==> config.mk <==
export PLATFORM = ihp-sg13g2
export DESIGN_NAME = alu_mc
export DESIGN_NICKNAME = d
export VERILOG_FILES = /design/src/rtl/alu_mc.sv
export SDC_FILE = /design/constraint.sdc
export NUM_CORES = 1
export LEC_CHECK = 0
export BUFFER_PORTS_ARGS = -buffer_cell sg13g2_buf_4
export CORE_AREA = 18 18 204 207
export DETAILED_ROUTE_END_ITERATION = 16
export DIE_AREA = 0 0 222 225
export GPL_TIMING_DRIVEN = 0
export PLACE_DENSITY = 0.76
export RECOVER_POWER = 100
export SLEW_MARGIN = 20
export SYNTH_ARGS = -nofsm -noshare
export SYNTH_HDL_FRONTEND = slang
export SYNTH_SLANG_ARGS = --single-unit
==> constraint.sdc <==
create_clock -name clk_i -period 7.79 [get_ports clk_i]
set_clock_uncertainty 0.05 [all_clocks]
set_input_delay 1.9475 -clock clk_i [delete_from_list [all_inputs] [get_ports clk_i]]
set_output_delay 1.9475 -clock clk_i [all_outputs]
set_load 0.01 [all_outputs]
==> src/rtl/alu_mc.sv <==
// Multi-cycle ALU: single-cycle add/sub/logic/shift ops, iterative shift-add MUL
// and restoring DIVU (one bit per cycle), registered result/flags with done pulse.
module alu_mc #(
   parameter int DATA_WIDTH  = 16,
   parameter int SHAMT_WIDTH = $clog2(DATA_WIDTH)
) (
   input  logic                  clk_i,
   input  logic                  rst_i,
   input  logic                  valid_i,
   output logic                  ready_o,
   input  logic [3:0]            op_i,
   input  logic [DATA_WIDTH-1:0] a_i,
   input  logic [DATA_WIDTH-1:0] b_i,
   input  logic [3:0]            psr_i,
   output logic                  done_o,
   output logic [DATA_WIDTH-1:0] result_o,
   output logic [3:0]            apsr_o
);

   localparam int W  = DATA_WIDTH;
   localparam int CW = $clog2(DATA_WIDTH);

   typedef enum logic [1:0] {IDLE, EXEC, DONE} state_t;

   typedef enum logic [3:0] {
      OP_ADD  = 4'd0,  OP_ADDC = 4'd1,  OP_SUB  = 4'd2,  OP_SUBC = 4'd3,
      OP_NAND = 4'd4,  OP_NOR  = 4'd5,  OP_XOR  = 4'd6,  OP_XNOR = 4'd7,
      OP_SHL  = 4'd8,  OP_SHR  = 4'd9,  OP_ASR  = 4'd10, OP_MUL  = 4'd11,
      OP_DIVU = 4'd12
   } op_t;

   state_t          state, nxt_state;
   logic            accept, multi, last;
   logic [CW-1:0]   cnt;
   logic [W-1:0]    hi, lo, opnd;
   logic            is_div;

   logic [W-1:0]    s_res;
   logic            s_v, s_c, s_pass;
   logic [3:0]      s_flags;
   logic [W:0]      wide;
   logic [SHAMT_WIDTH-1:0] sh;

   logic [W:0]      it_sum;
   logic [W-1:0]    it_hi, it_lo;
   logic [3:0]      fin_flags;

   assign ready_o = (state != EXEC) && !rst_i;
   assign accept  = valid_i && ready_o;
   assign multi   = (op_i == OP_MUL) || (op_i == OP_DIVU);
   assign last    = (cnt == CW'(W - 1));
   assign sh      = b_i[SHAMT_WIDTH-1:0];

   always_ff @(posedge clk_i) begin
      if (rst_i) state <= IDLE;
      else       state <= nxt_state;
   end

   always_comb begin
      nxt_state = state;
      case (state)
         IDLE, DONE: begin
            if (accept) nxt_state = multi ? EXEC : DONE;
            else        nxt_state = IDLE;
         end
         EXEC: if (last) nxt_state = DONE;
         default: nxt_state = IDLE;
      endcase
   end

   always_comb begin
      s_res  = a_i;
      s_v    = 1'b0;
      s_c    = 1'b0;
      s_pass = 1'b0;
      wide   = '0;
      case (op_i)
         OP_ADD, OP_ADDC: begin
            wide  = {1'b0, a_i} + {1'b0, b_i} + (W+1)'((op_i == OP_ADDC) && psr_i[0]);
            s_res = wide[W-1:0];
            s_c   = wide[W];
            s_v   = (a_i[W-1] == b_i[W-1]) && (s_res[W-1] != a_i[W-1]);
         end
         OP_SUB, OP_SUBC: begin
            // Top bit of the extended difference is the unsigned borrow.
            wide  = {1'b0, a_i} - {1'b0, b_i} - (W+1)'((op_i == OP_SUBC) && psr_i[0]);
            s_res = wide[W-1:0];
            s_c   = wide[W];
            s_v   = (a_i[W-1] != b_i[W-1]) && (s_res[W-1] != a_i[W-1]);
         end
         OP_NAND: s_res = ~(a_i & b_i);
         OP_NOR:  s_res = ~(a_i | b_i);
         OP_XOR:  s_res = a_i ^ b_i;
         OP_XNOR: s_res = ~(a_i ^ b_i);
         OP_SHL: begin
            wide  = {1'b0, a_i} << sh;
            s_res = wide[W-1:0];
            s_c   = wide[W];
         end
         OP_SHR: begin
            wide  = {a_i, 1'b0} >> sh;
            s_res = wide[W:1];
            s_c   = wide[0];
         end
         OP_ASR: begin
            wide  = $signed({a_i, 1'b0}) >>> sh;
            s_res = wide[W:1];
            s_c   = wide[0];
         end
         OP_MUL, OP_DIVU: s_res = a_i;
         default: s_pass = 1'b1;
      endcase
      if (s_pass) s_flags = psr_i;
      else        s_flags = {s_v, s_res[W-1], (s_res == '0), s_c};
   end

   // MUL: hi:lo is the product shifting right; DIVU: hi is the remainder, lo
   // shifts the dividend out at the top and quotient bits in at the bottom.
   always_comb begin
      it_sum = '0;
      if (is_div) begin
         it_sum = {hi, lo[W-1]} - {1'b0, opnd};
         if (!it_sum[W]) begin
            it_hi = it_sum[W-1:0];
            it_lo = {lo[W-2:0], 1'b1};
         end else begin
            it_hi = {hi[W-2:0], lo[W-1]};
            it_lo = {lo[W-2:0], 1'b0};
         end
         fin_flags = {(opnd == '0), it_lo[W-1], (it_lo == '0), 1'b0};
      end else begin
         it_sum    = lo[0] ? ({1'b0, hi} + {1'b0, opnd}) : {1'b0, hi};
         it_hi     = it_sum[W:1];
         it_lo     = {it_sum[0], lo[W-1:1]};
         fin_flags = {1'b0, it_lo[W-1], (it_lo == '0), (it_hi != '0)};
      end
   end

   always_ff @(posedge clk_i) begin
      if (rst_i) begin
         done_o   <= 1'b0;
         result_o <= '0;
         apsr_o   <= '0;
         cnt      <= '0;
         hi       <= '0;
         lo       <= '0;
         opnd     <= '0;
         is_div   <= 1'b0;
      end else begin
         done_o <= 1'b0;
         if (accept) begin
            if (multi) begin
               is_div <= (op_i == OP_DIVU);
               cnt    <= '0;
               hi     <= '0;
               lo     <= (op_i == OP_DIVU) ? a_i : b_i;
               opnd   <= (op_i == OP_DIVU) ? b_i : a_i;
            end else begin
               result_o <= s_res;
               apsr_o   <= s_flags;
               done_o   <= 1'b1;
            end
         end else if (state == EXEC) begin
            cnt <= cnt + 1'b1;
            hi  <= it_hi;
            lo  <= it_lo;
            if (last) begin
               result_o <= it_lo;
               apsr_o   <= fin_flags;
               done_o   <= 1'b1;
            end
         end
      end
   end

endmodule

# [Word-level counts from Yosys, hierarchy flattened]
# Index checks and enable logic that the tools add are counted.
[word_totals] mem_bits_rw=0 elab_cells=110 ff_bits=76 latchBits=0 n_memories=0 rom_bits=0
[op_classes] n_div=0 eq_ne=23 reduce_logical=24 add_sub_neg=7 multipliers=0 n_shift=3 order_cmp=0 n_bitwise=6 muxes=38
[op_table] op="16-bit two-way mux" count=16
[op_table] op="16-bit case mux with 9 select lines" count=1
[op_table] op="16-bit zero test" count=4
[op_table] op="16-bit inverter" count=3
[op_table] op="4-bit two-way mux" count=9
[op_table] op="16-bit by 16-bit adder with 17-bit output" count=2
[op_table] op="4-bit == test (second input constant)" count=6
[op_table] op="17-bit by 1-bit adder with 17-bit output" count=1
[op_table] op="17-bit two-way mux" count=1
[op_table] op="16-bit by 4-bit << shifter with 17-bit output" count=1
[op_table] op="17-bit by 4-bit right shift with 17-bit output" count=1
[op_table] op="17-bit by 4-bit >>> shifter with 17-bit output" count=1
[op_table] op="16-bit by 16-bit subtractor with 17-bit output" count=1
[op_table] op="17-bit by 1-bit subtractor with 17-bit output" count=1
[op_table] op="17-bit by 16-bit subtractor with 17-bit output" count=1
[op_table] op="16-bit AND" count=1
[op_table] op="4-bit by 3-bit == test with 1-bit output (second input constant)" count=4
[op_table] op="16-bit bitwise OR" count=1
[op_table] op="16-bit nonzero test" count=1
[op_table] op="16-bit bitwise XOR" count=1
[op_table] op="13-bit OR reduction" count=1
[op_table] op="4-bit by 2-bit == test with 1-bit output (second input constant)" count=2
[op_table] op="1-bit logical AND" count=6
[op_table] op="2-bit two-way mux" count=3
[op_table] op="20 further kinds" count=32

# [Longest topological paths before layout]
# Gate-level depths: netlist of run 1.
[logic_depth] depth_word=9 mapped_depth=20 mapped_depth_nobuf=13

# [Worst setup path before layout of run 1]
# Ideal clock, no wire load.
[synth_timing] kind="input -> output" from="input port rst_i" to="output port ready_o" stages=4 slack_ps=3417 t_arrival_ps=2376 t_required_ps=5793 path_buffers=3 path_cell_list="buf_1 -> nor2_1 -> buf_2 -> buf_1"
[synth_between] elab_chain_len=2
[synth_rtl] element="start, declared" line_no="8" rtl="input logic rst_i,"
[synth_rtl] element="1-bit zero test" line_no="48" rtl="assign ready_o = (state != EXEC) && !rst_i;"
[synth_rtl] element="1-bit logical AND" line_no="48"
[synth_rtl] element="end, declared" line_no="10" rtl="output logic ready_o,"
# Every way passes these cells.

# [Worst setup path after layout of run 1]
[layout_timing] from="input port b_i[0]" to="register apsr_o[1]"
[layout_between] elab_chain_len=7
[layout_rtl] element="start, declared" line_no="13" rtl="input logic [DATA_WIDTH-1:0] b_i,"
[layout_rtl] element="16-bit by 16-bit subtractor with 17-bit output (tied with other cells)" line_no="86" rtl="wide = {1'b0, a_i} - {1'b0, b_i} - (W+1)'((op_i == OP_SUBC) && psr_i[0]);"
[layout_rtl] element="17-bit by 1-bit subtractor with 17-bit output (tied with other cells)" line_no="86"
[layout_rtl] element="16-bit case mux with 9 select lines (*)" line_no="77" rtl="case (op_i)"
[layout_rtl] element="16-bit zero test (*)" line_no="114" rtl="else s_flags = {s_v, s_res[W-1], (s_res == '0), s_c};"
[layout_rtl] element="4-bit two-way mux (*)" line_no="113" rtl="if (s_pass) s_flags = psr_i;"
[layout_rtl] element="4-bit two-way mux (*)" line_no="152" rtl="if (multi) begin"
[layout_rtl] element="4-bit two-way mux (*)" line_no="151" rtl="if (accept) begin"
[layout_rtl] element="end signal, assigned" line_no="160" rtl="apsr_o <= s_flags;"
[layout_rtl] element="end signal, assigned" line_no="169" rtl="apsr_o <= fin_flags;"
[layout_rtl] element="end, declared" line_no="17" rtl="output logic [3:0] apsr_o"
# Every way passes the cells marked *; elsewhere a longest branch is shown, timed or not. The select of a mux whose other input is x is not followed.
# A chain may end at the register's enable or synchronous reset.

==> metrics.txt, run 1 <==
GR Util Metal2 37.95%; Final Max Tran Viols 0; commonest non-fill, non-tap cells in the layout buf_1 (288), nor2_1 (212), o21ai_1 (193); WP data arrival 5.48 ns; top cell type's share of synthesized area 18.28%; vias in the first global route 13500; Max transition margin 81.81%; post-route ant nets 0; global routing's busiest layer Metal2; most common cell after layout, fill and taps aside buf_1; Overflow after GRT 0; maxcap violations 0; peak supply drop 0.001707 V; Synth Cell Area 20370 um2; fillers 1925; Crit Path Max Fanout 8; Yosys cell types 40; status finished with violations; Post-CTS Hold Fix Bufs 0; Residual DRC 0; Power Density 59.10 nW/um2; Gate Count Post-Synth 1764; Post-CTS Setup Inserts 0; Clk Latency, worst-skew pair 0.31 ns; Metal4 GRT Util 3.362%; ratio of cells with drive above 1 in the final layout 6.621%; Ports 65; GP Congestion 0.6420; Max Buffers Root-to-Sink 2; post-route clock period utilization 69.03%; 1st-iter DRT viols 1547; area of the multi-input gates 14110 um2; CTS tree done; NumNets Final 2065; drt pass-1 iters 7; critical path class in2reg; area leader, netlist dfrbpq_1; Area Growth Syn to Fin 12.80%; Num CTS Buffers 17; top cells by area, synth dfrbpq_1 (18%), o21ai_1 (8.6%), nor2_1 (7.6%); Non-Filler Instances 2024; Crit. End Element flop; GRT Metal3 Usage 24.29%; global-route wire length before repair 93.77 mm; Initial Util 59.21%; placed cells 2003; Clk pin slew, worst setup/hold paths 0.03 ns; Critical Path RT 7.89 ns; fin crit period 5.377 ns; Register Area 3723 um2; placed wire-length estimate 51.13 mm; Port Buffer Count 30; initial antenna violation count 0; Startpoint Class input pin; endpoints failing setup 0; routed vias/inst 7.122; LEAKAGE 0.8110 uW; die area 49950 um2; total power 1358 uW; Seq/Total Area, Yosys 18.28%; core outline area 34410 um2; Yosys warning total 1; routed wire length 62.11 mm; WL per Instance 30.68 um; n_diodes 0; clock sinks 76; type of the worst min-delay path reg2reg; Post-CTS Resized 0; FMAX 0.1860 GHz; GRT Total Usage 16.25%; Yosys reg bits 76; Syn Area/Cell 11.55 um2; final hold vios 0; Die Span Y 225 um; # rows 49; largest net degree at the start of global routing 17; setup repair after global routing missed its margin false; Die W 222 um; Root Buffer buf_8; CTS H-Tree Depth 4; Worst Max-Slew Pin Slew 0.4562 ns; Setup TNS 0 ns; failing checks fanout limit; Well-Tap Cells 0; via count 14410; max-fanout violation count 1
-- flip-flops by register name, summed over array words and instances (netlist names) --
register,flops
cnt,4
state,2
result_o,16
done_o,1
apsr_o,4
opnd,16
hi,16
is_div,1
lo,16
-- stage by stage --
stage / worst slack [ns] / hold WS (ns) / cell area [um2] / utilization, %
after floorplan: 3.417 / 0.2386 / 20920 / -
after global placement: 3.121 / 0.2406 / 21350 / 62.06
after detailed placement: 2.354 / 0.2430 / 22320 / 64.88
after CTS: 2.663 / 0.2513 / 23100 / 67.13
after global routing: 2.283 / 0.2609 / 22980 / 66.79
final: 2.413 / 0.2482 / 22980 / 66.79
-- final cells by class --
cell class                 instances  area share, %
multi-input combinational       1394          61.42
sequential                        76          16.20
buffer                           232          9.325
timing repair buffer             164          5.843
clock buffer                      17          3.261
tie                               76          2.400
inverter                          61          1.453
clock inverter                     4        0.09475
-- synthesized netlist by cell type --
| cell type | count |
|---|---|
| nor2_1 | 212 |
| o21ai_1 | 193 |
| nand2_1 | 169 |
| a21oi_1 | 160 |
| buf_1 | 134 |
| dfrbpq_1 | 76 |
| a221oi_1 | 73 |
| xnor2_1 | 67 |
| nor3_1 | 66 |
| buf_2 | 61 |
| inv_1 | 60 |
| nand3_1 | 58 |
| mux2_1 | 54 |
| and2_1 | 39 |
| a22oi_1 | 36 |
| nor2b_1 | 36 |
| nand2b_1 | 33 |
| a21o_1 | 31 |
| nand4_1 | 26 |
| buf_4 | 25 |
| nor4_1 | 24 |
| xor2_1 | 24 |
| or2_1 | 16 |
| or3_1 | 15 |
| nand3b_1 | 12 |
| buf_8 | 11 |
| and3_1 | 8 |
| mux4_1 | 8 |
| and4_1 | 7 |
| nand2_2 | 7 |
| or4_1 | 6 |
| a21oi_2 | 4 |
| nor2b_2 | 3 |
| nor3_2 | 3 |
| nor2_2 | 2 |
| a21o_2 | 1 |
| and2_2 | 1 |
| buf_16 | 1 |
| inv_2 | 1 |
| tiehi | 1 |
-- metal layers --
metal | routed length [um] | part of all wire, %
Metal3 | 25500 | 41
Metal2 | 26070 | 42
Metal5 | 1294 | 2.1
Metal4 | 9245 | 15
-- logic make-up (layout without fill, tap and decap cells) --
kind of cell,after synthesis,after routing,share of synthesized area (%)
AND/OR/NAND/NOR,743,743,31.36
AO/OA/AOI/OAI,498,498,25.13
buffers and inverters,293,478,12.41
XOR/XNOR,91,91,6.484
flip-flops,76,76,18.28
multiplexers,62,62,6.306
other,1,76,0.03563
-- critical path: stages --
cell and delay (ns):
buf_1 0.08, buf_1 0.18, buf_1 0.19, buf_1 0.26, buf_1 0.15, buf_1 0.21
buf_1 0.16, buf_1 0.24, buf_1 0.20, buf_1 0.29, nor4_1 0.10, o21ai_1 0.11
nand3_1 0.09, a221oi_1 0.29, and4_1 0.24, nand4_1 0.12, nor4_1 0.17, nand3_1 0.12
or4_1 0.20, a221oi_1 0.13
-- where the power goes --
group          switching, uW  internal [uW]
logic                    227            140
registers               2.84            538
clock network            140            309
-- path summary, 6_finish.rpt --
check	startpoint	to	slack, ns	depth (start not counted)
max	b_i[0]	apsr_o[1]	2.41	20
min	result_o[5]	result_o[5]	0.25	2
max reg2reg	opnd[0]	hi[14]	4.46	22
min reg2reg	result_o[5]	result_o[5]	0.25	2
Power figures use the tool's default switching activity.
==> run 2: changes to the inputs <==
==> constraint.sdc (replaced) <==
create_clock -name clk_i -period 5.1 [get_ports clk_i]
set_clock_uncertainty 0.05 [all_clocks]
set_input_delay 1.275 -clock clk_i [delete_from_list [all_inputs] [get_ports clk_i]]
set_output_delay 1.275 -clock clk_i [all_outputs]
set_load 0.01 [all_outputs]
==> run 2 against run 1 <==
The run still ends with fanout limit unresolved. Critical path depth unchanged. Via count about the same. Clock power increased by 52%. Non-clock buffer count unchanged. Flip-flop and latch count unchanged. Core utilization decreased by 0.13 points. Sequential power increased by 53%. First-iteration DRC count decreased by 3.3%. Hold slack about the same. Count of clock-buffer cells in the layout unchanged. Global-route usage unchanged. Die area unchanged. Largest cell class unchanged.
==> metrics.txt, run 2 (synthesis results as in run 1) <==
hold slack 0.2482 ns; ratio of cells with drive above 1 in the final layout 6.472%; Area Growth Syn to Fin 12.58%; Clk pin slew, worst setup/hold paths 0.03 ns; peak supply drop 0.002599 V; GRT Total Usage 16.25%; status finished with violations; 1st-iter DRT viols 1496; Initial Util 59.21%; setup repair after global routing missed its margin false; FMAX 0.2129 GHz; Worst Max-Slew Pin Slew 0.4880 ns; placed cells 2003; Die W 222 um; routed vias/inst 7.126; Die Span Y 225 um; n_diodes 0; Num CTS Buffers 17; CTS tree done; most common cell after layout, fill and taps aside buf_1; Top Family by Delay on Critical Path buffers and inverters; Final Max Tran Viols 0; final hold vios 0; via count 14420; design area 22940 um2; Max Buffers Root-to-Sink 2; most frequent CP cell buf_1; initial antenna violation count 0; max-fanout violation count 1; endpoints failing setup 0; Non-Filler Instances 2024; LEAKAGE 0.8124 uW; fin crit period 4.698 ns; core outline area 34410 um2; NumNets Final 2065; Post-CTS Hold Fix Bufs 0; type of the worst min-delay path reg2reg; Ports 65; largest net degree at the start of global routing 17; WL Metal2 25.99 mm; Critical Path RT 5.20 ns; Startpoint Class input pin; Power Density 90.03 nW/um2; Worst path max stage delay 0.30 ns; Clk Latency, worst-skew pair 0.31 ns; vias in the first global route 13500; Port Buffer Count 30; worst path cell trace buf_1, buf_1, buf_1, buf_1, buf_1, buf_1, buf_1, buf_1, buf_1, buf_1, nor4_1, o21ai_1, nand3_1, a221oi_1, and4_1, nand4_1, nor4_1, nand3_1, or4_1, a221oi_1; maxcap violations 0; GP Congestion 0.6420; DP Area 22320 um2; WP data arrival 4.80 ns; Crit. End Element flop; failing checks fanout limit; area of the multi-input gates 14110 um2; Residual DRC 0; clock sinks 76; Max transition margin 80.54%; # rows 49; Crit Path Max Fanout 8; die area 49950 um2; Root Buffer buf_8; post-route ant nets 0; CTS H-Tree Depth 4; Overflow after GRT 0; global-route wire length before repair 93.77 mm; Setup TNS 0 ns; post-route clock period utilization 92.12%; Post-CTS Setup Inserts 0; Buf+Inv Stages, Crit Path 10; drt pass-1 iters 8; commonest non-fill, non-tap cells in the layout buf_1 (290), nor2_1 (212), o21ai_1 (193); Metal3 WL post-DR 25.38 mm; Post-CTS Resized 0; Well-Tap Cells 0; Register Area 3723 um2; total power 2065 uW; critical path class in2reg; placed wire-length estimate 51.13 mm; fillers 1928; routed wire length 62.10 mm; WL per Instance 30.68 um; crit path max-delay cell type a221oi_1; DR WL Metal4 9.266 mm
==> run 2: worst paths after layout <==
path,startpoint,endpoint,slack [ns],cells after the start
max,b_i[0],apsr_o[1],0.40,20
min,result_o[5],result_o[5],0.25,2
max reg2reg,opnd[0],hi[8],1.69,22
min reg2reg,result_o[5],result_o[5],0.25,2
==> run 2: through the flow <==
| step | utilization (%) | worst slack [ns] |
|---|---|---|
| after global routing | 66.66 | 0.2655 |
| after CTS | 67.13 | 0.6452 |
| after floorplan | - | 1.721 |
| after detailed placement | 64.88 | 0.3369 |
| after global placement | 62.06 | 1.103 |
| final | 66.66 | 0.4020 |
==> run 2: final cells by class <==
type	instances	share of cell area [%]
clock inverter	4	0.09493
buffer	232	9.169
clock buffer	17	3.267
sequential	76	16.23
multi-input combinational	1394	61.52
timing repair buffer	164	5.854
inverter	61	1.456
tie	76	2.405
==> run 2: tightest hold or removal path, stage by stage (launching register included) <==
cell and delay (ns):
dfrbpq_1 0.18, nand2_1 0.04, a21oi_1 0.05
==> run 2: where the power goes <==
group          internal, uW  switching (uW)  total, uW
clock network           472             213        685
logic                   207             346        553
registers               822            4.35        826
total                  1500             563       2070
==> run 2: per-layer routing <==
metal	global-route usage (%)	share of wire (%)	vias to the layer above
Metal5	0.8743	2.3	-
Metal1	-	-	6630
Metal3	24.29	41	1189
Metal2	37.95	42	6484
Metal4	3.362	15	121
==> run 3: changes to the inputs <==
--- a/config.mk
+++ b/config.mk
@@ -7,6 +7,7 @@
 export LEC_CHECK = 0
 export BUFFER_PORTS_ARGS = -buffer_cell sg13g2_buf_4
 export CORE_AREA = 18 18 204 207
+export CTS_BUF_LIST = sg13g2_buf_8
 export DETAILED_ROUTE_END_ITERATION = 16
 export DIE_AREA = 0 0 222 225
 export GPL_TIMING_DRIVEN = 0
==> constraint.sdc (replaced) <==
create_clock -name clk_i -period 6 [get_ports clk_i]
set_clock_uncertainty 0.05 [all_clocks]
set_input_delay 1.5 -clock clk_i [delete_from_list [all_inputs] [get_ports clk_i]]
set_output_delay 1.5 -clock clk_i [all_outputs]
set_load 0.01 [all_outputs]
==> run 3 against run 2 <==
Core utilization is 0.89 points lower. Sequential power down 15%. Power shrank 26%. Via count down 0.19%. The run still ends with fanout limit unresolved. Clock power shrank 48%.
==> metrics.txt, run 3 (synthesis results as in run 1) <==
status finished with violations; failing checks fanout limit; clock sinks 76; GRT Total Usage 16.16%; WL Metal2 26.25 mm; CTS tree done; type of the worst min-delay path reg2reg; maxcap violations 0; Well-Tap Cells 0; Hold Crit Start result_o[5]; Initial Util 59.21%; Area Growth Syn to Fin 11.09%; hold slack 0.2486 ns; Residual DRC 0; Root Buffer buf_8; peak supply drop 0.001227 V; Metal3 WL post-DR 25.41 mm; WHS Path Cells 2; drt pass-1 iters 5; most common cell after layout, fill and taps aside buf_1; 1st-iter DRT viols 1399; global-route wire length before repair 93.29 mm; Final Max Tran Viols 0; Overflow after GRT 0; commonest non-fill, non-tap cells in the layout buf_1 (288), nor2_1 (212), o21ai_1 (193); DR WL Metal4 8.775 mm; ratio of cells with drive above 1 in the final layout 6.621%; post-route clock period utilization 83.10%; Crit. End Element flop; Ports 65; Num CTS Buffers 17; routed wire length 61.85 mm; R2R Setup Slk 2.73 ns; largest net degree at the start of global routing 17; WP data arrival 5.03 ns; routed vias/inst 7.113; max-fanout violation count 1; setup repair after global routing missed its margin false; Max transition margin 81.55%; Critical Path RT 6.05 ns; initial antenna violation count 0; Crit Path Max Fanout 8; critical path class in2reg; NumNets Final 2065; placed wire-length estimate 51.13 mm; Clk Latency, worst-skew pair 0.23 ns; FMAX 0.2006 GHz; Die Span Y 225 um; post-route ant nets 0; Worst Max-Slew Pin Slew 0.4625 ns; Crit Reg-Reg Endpoint hi[8]; WL per Instance 30.56 um; die area 49950 um2; vias in the first global route 13480; Port Buffer Count 30; Startpoint Class input pin; beginning of the critical path b_i[0]; GP Congestion 0.6420; Die W 222 um; r2r startpoint opnd[0]; Post-CTS Setup Inserts 0; Power Density 67.88 nW/um2; Post-CTS Resized 0; final hold vios 0; # rows 49; core outline area 34410 um2; CTS H-Tree Depth 4; Clk pin slew, worst setup/hold paths 0.03 ns; Max Buffers Root-to-Sink 2; R2R depth 22; Setup TNS 0 ns; crit path to apsr_o[1]; Post-CTS Hold Fix Bufs 0; endpoints failing setup 0; n_diodes 0; LEAKAGE 0.8205 uW; fin crit period 4.986 ns; via count 14400
## run 3: cell count changes in the layout (fill, tap and decap cells not counted)
cell and delta:
nor2b_1 -1, buf_8 +16, buf_16 -15, nor2b_2 +1, buf_1 -2, buf_2 +1
## run 3: power breakdown
part,internal [uW],switching [uW]
clock network,208,149
registers,698,3.75
logic,181,295
## run 3: worst min-delay path by stage
stage,endpoint,slack (ns)
6_report,result_o[5],0.25
5_1_grt,result_o[5],0.26
4_1_cts,result_o[5],0.25
3_5_place_dp,result_o[5],0.24
3_3_place_gp,result_o[6],0.24
2_1_floorplan,cnt[3],0.24
## run 3: per-layer routing
metal   up-vias  GRT usage [%]  part of all wire (%)
Metal1     6628              -                     -
Metal2     6479          37.58                    42
Metal3     1181          24.30                    41
Metal4      109          3.259                    14
Metal5        -         0.9308                   2.3
## run 3: area by class of cell
type	count	area (um2)
clock buffers	17	401.0
plain buffers	232	2143
inverters	61	333.9
tie cells	76	551.6
fillers	1961	11780
repair buffers	164	1343
multi-input cells	1394	14110
flip-flops and latches	76	3723
clock inverters	4	21.77
## run 3: critical path, stage by stage
cell and delay (ns):
buf_1 0.09, buf_1 0.19, buf_1 0.19, buf_1 0.27, buf_1 0.16, buf_1 0.20, buf_1 0.16, buf_1 0.23
buf_1 0.20, buf_1 0.28, nor4_1 0.10, o21ai_1 0.11, nand3_1 0.09, a221oi_1 0.30, and4_1 0.24, nand4_1 0.12
nor4_1 0.17, nand3_1 0.12, or4_1 0.20, a221oi_1 0.13
## run 3: stage by stage
stage	std cells	cell area [um2]	setup slack, ns	util, %	power [uW]
finish	2024	22630	1.014	65.78	1536
global route	2024	22630	0.9125	65.78	1594
floorplan	1839	20920	2.396	-	1031
CTS	2024	22750	1.262	66.11	1528
detailed placement	2003	22320	1.012	64.88	1172
global placement	1869	21350	1.778	62.06	1144
